## src/rtl/tqvp_bus_initiator.sv

```systemverilog
// tqvp_bus_initiator
//   Host side of the TinyQV peripheral data bus. It takes one command at a
//   time over a valid/ready handshake and drives address, data and strobe
//   onto a tqvp_* peripheral. It waits for data_ready, with an optional
//   timeout, and then returns a response over a second valid/ready handshake.
//   All outputs are registered.
//
// Ports
//   clk, rst                       clock, synchronous active-high reset
//   cmd_valid/cmd_ready            command handshake (ready only in IDLE)
//   cmd_write, cmd_size, cmd_addr  command fields (size 11 = illegal)
//   cmd_wdata                      write data, driven in full on data_out
//   rsp_valid/rsp_ready            response handshake
//   rsp_rdata, rsp_err             size-masked read data / timeout-or-illegal flag
//   address, data_out              to peripheral
//   data_write_n, data_read_n      to peripheral strobes, 11 = idle
//   data_in, data_ready            from peripheral
//   busy                           transaction in flight (state != IDLE)

module tqvp_bus_initiator #(
    parameter int TIMEOUT_CYCLES = 16,
    parameter int CNT_W          = 5
) (
    input  logic        clk,
    input  logic        rst,
    input  logic        cmd_valid,
    output logic        cmd_ready,
    input  logic        cmd_write,
    input  logic [1:0]  cmd_size,
    input  logic [5:0]  cmd_addr,
    input  logic [31:0] cmd_wdata,
    output logic        rsp_valid,
    input  logic        rsp_ready,
    output logic [31:0] rsp_rdata,
    output logic        rsp_err,
    output logic [5:0]  address,
    output logic [31:0] data_out,
    output logic [1:0]  data_write_n,
    output logic [1:0]  data_read_n,
    input  logic [31:0] data_in,
    input  logic        data_ready,
    output logic        busy
);

    typedef enum logic [1:0] {
        S_IDLE   = 2'd0,
        S_ACCESS = 2'd1,
        S_RESP   = 2'd2
    } state_t;

    localparam logic [CNT_W:0] TIMEOUT_VAL = (CNT_W+1)'(TIMEOUT_CYCLES);

    state_t      state_q,     state_d;
    logic        cmd_ready_q, cmd_ready_d;
    logic        busy_q,      busy_d;
    logic [5:0]  addr_q,      addr_d;
    logic [31:0] dout_q,      dout_d;
    logic [1:0]  wr_n_q,      wr_n_d;
    logic [1:0]  rd_n_q,      rd_n_d;
    logic        rsp_valid_q, rsp_valid_d;
    logic [31:0] rdata_q,     rdata_d;
    logic        err_q,       err_d;
    logic [CNT_W-1:0] cnt_q,  cnt_d;
    logic [1:0]  size_q,      size_d;
    logic        write_q,     write_d;

    // Counter is one bit wider for the compare, so a timeout equal to the
    // counter's full range still matches.
    logic [CNT_W:0] cnt_inc;
    logic           timeout_hit;
    logic [31:0]    rd_masked;

    assign cnt_inc     = {1'b0, cnt_q} + 1'b1;
    // The cycle that brings the count to TIMEOUT_CYCLES is the last strobe
    // cycle. This gives exactly TIMEOUT_CYCLES strobe cycles without data_ready.
    assign timeout_hit = (TIMEOUT_CYCLES != 0) && (cnt_inc == TIMEOUT_VAL);

    always_comb begin
        case (size_q)
            2'b00:   rd_masked = {24'b0, data_in[7:0]};
            2'b01:   rd_masked = {16'b0, data_in[15:0]};
            default: rd_masked = data_in;
        endcase
    end

    always_comb begin
        state_d     = state_q;
        addr_d      = addr_q;
        dout_d      = dout_q;
        wr_n_d      = wr_n_q;
        rd_n_d      = rd_n_q;
        rsp_valid_d = rsp_valid_q;
        rdata_d     = rdata_q;
        err_d       = err_q;
        cnt_d       = cnt_q;
        size_d      = size_q;
        write_d     = write_q;

        case (state_q)
            S_IDLE: begin
                if (cmd_valid && cmd_ready_q) begin
                    addr_d  = cmd_addr;
                    dout_d  = cmd_wdata;
                    size_d  = cmd_size;
                    write_d = cmd_write;
                    cnt_d   = '0;
                    if (cmd_size == 2'b11) begin
                        // Illegal size: the bus is never touched.
                        state_d     = S_RESP;
                        rsp_valid_d = 1'b1;
                        err_d       = 1'b1;
                        rdata_d     = '0;
                    end else begin
                        state_d = S_ACCESS;
                        if (cmd_write) wr_n_d = cmd_size;
                        else           rd_n_d = cmd_size;
                    end
                end
            end
            S_ACCESS: begin
                // data_ready takes priority over a timeout in the same cycle.
                if (data_ready) begin
                    wr_n_d      = 2'b11;
                    rd_n_d      = 2'b11;
                    rdata_d     = write_q ? 32'h0 : rd_masked;
                    err_d       = 1'b0;
                    rsp_valid_d = 1'b1;
                    state_d     = S_RESP;
                end else begin
                    if (cnt_q != {CNT_W{1'b1}}) cnt_d = cnt_inc[CNT_W-1:0];
                    if (timeout_hit) begin
                        wr_n_d      = 2'b11;
                        rd_n_d      = 2'b11;
                        rdata_d     = '0;
                        err_d       = 1'b1;
                        rsp_valid_d = 1'b1;
                        state_d     = S_RESP;
                    end
                end
            end
            S_RESP: begin
                if (rsp_ready) begin
                    rsp_valid_d = 1'b0;
                    cnt_d       = '0;
                    state_d     = S_IDLE;
                end
            end
            default: state_d = S_IDLE;
        endcase

        cmd_ready_d = (state_d == S_IDLE);
        busy_d      = (state_d != S_IDLE);
    end

    always_ff @(posedge clk) begin
        if (rst) begin
            state_q     <= S_IDLE;
            cmd_ready_q <= 1'b1;
            busy_q      <= 1'b0;
            addr_q      <= '0;
            dout_q      <= '0;
            wr_n_q      <= 2'b11;
            rd_n_q      <= 2'b11;
            rsp_valid_q <= 1'b0;
            rdata_q     <= '0;
            err_q       <= 1'b0;
            cnt_q       <= '0;
            size_q      <= '0;
            write_q     <= 1'b0;
        end else begin
            state_q     <= state_d;
            cmd_ready_q <= cmd_ready_d;
            busy_q      <= busy_d;
            addr_q      <= addr_d;
            dout_q      <= dout_d;
            wr_n_q      <= wr_n_d;
            rd_n_q      <= rd_n_d;
            rsp_valid_q <= rsp_valid_d;
            rdata_q     <= rdata_d;
            err_q       <= err_d;
            cnt_q       <= cnt_d;
            size_q      <= size_d;
            write_q     <= write_d;
        end
    end

    assign cmd_ready    = cmd_ready_q;
    assign busy         = busy_q;
    assign address      = addr_q;
    assign data_out     = dout_q;
    assign data_write_n = wr_n_q;
    assign data_read_n  = rd_n_q;
    assign rsp_valid    = rsp_valid_q;
    assign rsp_rdata    = rdata_q;
    assign rsp_err      = err_q;

endmodule

```

## config.mk

```make
export PLATFORM = ihp-sg13g2
export DESIGN_NAME = tqvp_bus_initiator
export DESIGN_NICKNAME = d
export VERILOG_FILES = /design/src/rtl/tqvp_bus_initiator.sv
export SDC_FILE = /design/constraint.sdc
export NUM_CORES = 1
export LEC_CHECK = 0
export BUFFER_PORTS_ARGS = -buffer_cell sg13g2_buf_2
export CORE_MARGIN = 20
export CORE_UTILIZATION = 40
export CTS_CLUSTER_SIZE = 5
export DETAILED_ROUTE_END_ITERATION = 10
export PLACE_DENSITY = 0.67
export SYNTH_ARGS = -nofsm -noshare
export SYNTH_HDL_FRONTEND = slang
export SYNTH_SLANG_ARGS = --single-unit
```

## constraint.sdc

```tcl
create_clock -name clk -period 2.4 [get_ports clk]
set_input_delay 0.48 -clock clk [delete_from_list [all_inputs] [get_ports clk]]
set_output_delay 0.48 -clock clk [all_outputs]
set_load 0.01 [all_outputs]
```

==> impl_summary.txt <==
----------------------------------------------------
[Status]
  Outcome ... finished, violations left
  Violated checks ... max-fanout violations

[Layout]
  N_diodes ... 0
  Highest-count cells in the layout ignoring fill and taps ... sg13g2_buf_2 (155), sg13g2_nand2_1 (121), sg13g2_dfrbpq_1 (88), sg13g2_tiehi (88)
  Fill count ... between 900 and 1,000
  Proportion of layout cells with a drive suffix above 1 ... 0.259
  Most common library cell in the layout ignoring fill and taps ... sg13g2_buf_2
  Number of nets in the finished design ... 762
  Growth of design area from synthesis to finish ... 34.8%
  Share of the core filled with cells ... 0.559

[Setup path]
  Stages on worst setup path ... 8
  Top fanout value on the critical path ... 8
  Kind of end point of the critical path ... register
  Slowest cell on the critical path ... sg13g2_buf_1
  Arrival time at the worst endpoint ... around 1.7 ns
  Required time of the critical path ... 2.60 ns
  Count of cells along the worst register-to-register path ... 8
  Maximum cell stage delay along the critical path ... approximately 0.20 ns
  Top Family by Delay on Critical Path ... buffers and inverters
  WS Path Type ... reg -> reg
  Cell Chain, Critical Path ... buf_1, or2_2, nor2_2, buf_1, buf_1, buf_1, nand2_1, a21oi_1
  Cell mode on critical path ... sg13g2_buf_1
  Worst path buffer plus inverter count ... 4
  Startpoint class of the critical path ... register

[Yosys]
  Post-Syn Area ... roughly 7100 um2
  Most used flip-flop cell after synthesis ... sg13g2_dfrbpq_1
  Yosys warnings ... 1
  Largest cells by area after synthesis ... sg13g2_dfrbpq_1 (61%), sg13g2_nand2_1 (12%), sg13g2_a21oi_1 (5.9%)
  Library cell occupying the most area in the post-synthesis netlist ... sg13g2_dfrbpq_1
  Number of library cell types mapped by synthesis ... 32
  FF+latch count, synth ... just under 90
  Synth top area share ... 0.611
  Sequential share of the synthesized area ... 0.611
  Mean Syn Cell Area ... between 15 and 20 um2
  Cells after synthesis ... between 400 and 500

[Detailed routing]
  Vias after detailed routing ... 3,348
  DRC errors left ... 0
  Count of nets left with antenna violations after detail routing ... 0
  Total detailed-routing wirelength ... 15,600 um
  Routed wirelength normalized by instance count ... between 20 and 25 um
  Per-cell via count in the routed design ... a little under 5
  Number of detailed-routing iterations run before antenna repair ... 4
  DRC violation total after the first TritonRoute iteration ... around 120

[Clock tree]
  Hold_buf cts ... 0
  Clock latency at the later pin of the worst-skew pair ... ~0.33 ns
  Longest Clk Path Bufs ... 2
  Reg clk slew, reported paths ... approximately 0.030 ns
  Post-cts repair resize count ... 0
  Cell at the root of the clock tree ... sg13g2_buf_4
  Clock buffers created by TritonCTS ... 17
  CTS tree ... done
  Total setup buffers inserted after CTS ... 0
  H-Tree Level Count ... 4
  Number of sinks on the clock net ... about 90

[Pwr]
  Maximum resistive drop on vdd ... between 0.005 and 0.006 V
  Fraction of power spent switching nets ... 0.174
  Lkg Pwr ... 512 nW
  Sw Pwr ... between 0.5 and 0.6 mW
  Power share of the combinational group ... 0.091
  Clock power share ... 0.269
  Relative contribution of sequential cells to total power ... 0.640
  Internal power consumption ... ~2.7 mW
  P per Cell Area ... approximately 340 nW/um2

[STA]
  Final setup violating endpoints ... 0
  Total Negative Setup Slacks ... 0 ns
  Pins over their fanout limit ... 1
  Fin crit period ... approximately 1.4 ns
  Transition time of the tightest slew-check pin ... 0.473 ns
  Share of the clock period used by the worst path after layout ... 0.603
  Unrepaired setup endpoints after global routing ... no
  Final count of pins violating max slew ... 0
  Worst slew margin relative to its limit ... 0.811
  Setup skew after layout ... around 0.0035 ns
  Fmax achieved ... 691 MHz
  Number of hold violations in the final report ... 0

[Floorplanning]
  Area of the placeable core ... 17,000 um2
  Vertical die dimension ... 173 um
  Count of standard-cell rows ... 34
  Overall die width ... roughly 170 um
  Number of well taps ... 0
  Boundary pin count ... roughly 160
  Total Die Area ... 29,900 um2
  Effective utilization at floorplan ... 0.415

[Global route]
  Global route total overflow ... 0
  Wire length of the first global-routing pass ... roughly 24,000 um
  Global Route Usage Sum ... 0.0714
  Pin count of the biggest net entering global routing ... 17
  Via count of the first global-routing pass ... 3,582
  Initial antenna violation count ... 0

[Placed design]
  DP HPWL ... approximately 13,000 um
  Final GP Congestion ... roughly 0.59
  I/O Buffers ... around 160

[Job]
  Count of maximum capacitance violations ... 0

[Min path]
  Hold Crit Depth ... 2
  Worst min-delay path class ... reg -> reg

----------------------------------------------------
[routing by layer]
metal   GRT usage  routed length (um)
Metal5          0                   0
Metal4          0                 172
Metal3      0.125                7780
Metal2      0.164                7620
[power by group through the flow]
stage               Sequential, mW  Combinational (mW)  Clock (mW)
floorplan                     2.13               0.150           0
global placement              2.12               0.296           0
detailed placement            2.12               0.299           0
CTS                           2.10               0.301       0.915
global route                  2.10               0.336       0.973
finish                        2.10               0.298       0.881
[per-stage QoR]
step	instance area [um2]	std cells	setup WS (ns)	hold slack [ns]	power [mW]
floorplan	7690	501	1.11	0.275	2.28
global placement	9080	665	0.835	0.285	2.41
detailed placement	9080	665	0.776	0.289	2.42
CTS	9520	690	0.930	0.287	3.31
global route	9520	690	0.788	0.276	3.41
finish	9520	690	0.952	0.297	3.28
[cells by family (layout without fill, tap and decap cells)]
family | after synthesis | count (layout) | share of synthesized area
mux | 1 | 1 | 0.00257
compound gates | 98 | 98 | 0.132
flops | 88 | 88 | 0.611
simple gates | 165 | 165 | 0.190
buf+inv | 61 | 250 | 0.0642
other cells | 1 | 88 | 0.00103
[cells in the mapped netlist, types with 2 or more instances]
master / count
sg13g2_o21ai_1: 40
sg13g2_nand4_1: 4
sg13g2_nor2_1: 7
sg13g2_a21o_1: 2
sg13g2_nor3_1: 9
sg13g2_nand2b_1: 3
sg13g2_buf_1: 14
sg13g2_nand2_1: 121
sg13g2_a221oi_1: 4
sg13g2_nand3b_1: 3
sg13g2_nor2b_1: 2
sg13g2_buf_2: 4
sg13g2_buf_8: 4
sg13g2_dfrbpq_1: 88
sg13g2_and3_1: 2
sg13g2_nor4_2: 2
sg13g2_a22oi_1: 6
sg13g2_and2_1: 3
sg13g2_a21oi_1: 46
sg13g2_inv_1: 38
[layout make-up]
class	instances	area [um2]	share of cell area
Sequential cell	88	4310	0.453
Multi-Input combinational cell	264	2290	0.241
Clock inverter	8	43.5	0.00457
Timing Repair Buffer	187	1640	0.172
Inverter	38	207	0.0217
Tie cell	88	639	0.0671
Clock buffer	17	392	0.0412
[worst register-to-register path: stages (launching register included)]
cell and delay, ns:
sg13g2_dfrbpq_1 0.18, sg13g2_buf_1 0.14, sg13g2_or2_2 0.18, sg13g2_nor2_2 0.08
sg13g2_buf_1 0.17, sg13g2_buf_1 0.20, sg13g2_buf_1 0.20, sg13g2_nand2_1 0.09
sg13g2_a21oi_1 0.08
[flip-flops by register name, indices dropped and copies added (netlist names), 2 cells and up]
name,flops
cnt_q,5
rsp_rdata,32
data_out,32
size_q,2
state_q,2
data_write_n,2
address,6
data_read_n,2
[final timing paths]
| path | from | end | slack (ns) |
|---|---|---|---|
| min | rsp_rdata[31]$_SDFFE_PP0P_ | rsp_rdata[31]$_SDFFE_PP0P_ | 0.30 |
| max | state_q[0]$_SDFF_PP0_ | data_out[15]$_SDFFE_PP0P_ | 0.95 |
| max reg2reg | state_q[0]$_SDFF_PP0_ | data_out[15]$_SDFFE_PP0P_ | 0.95 |
| min reg2reg | rsp_rdata[31]$_SDFFE_PP0P_ | rsp_rdata[31]$_SDFFE_PP0P_ | 0.30 |
No activity file was read; power rests on OpenSTA's default activity.
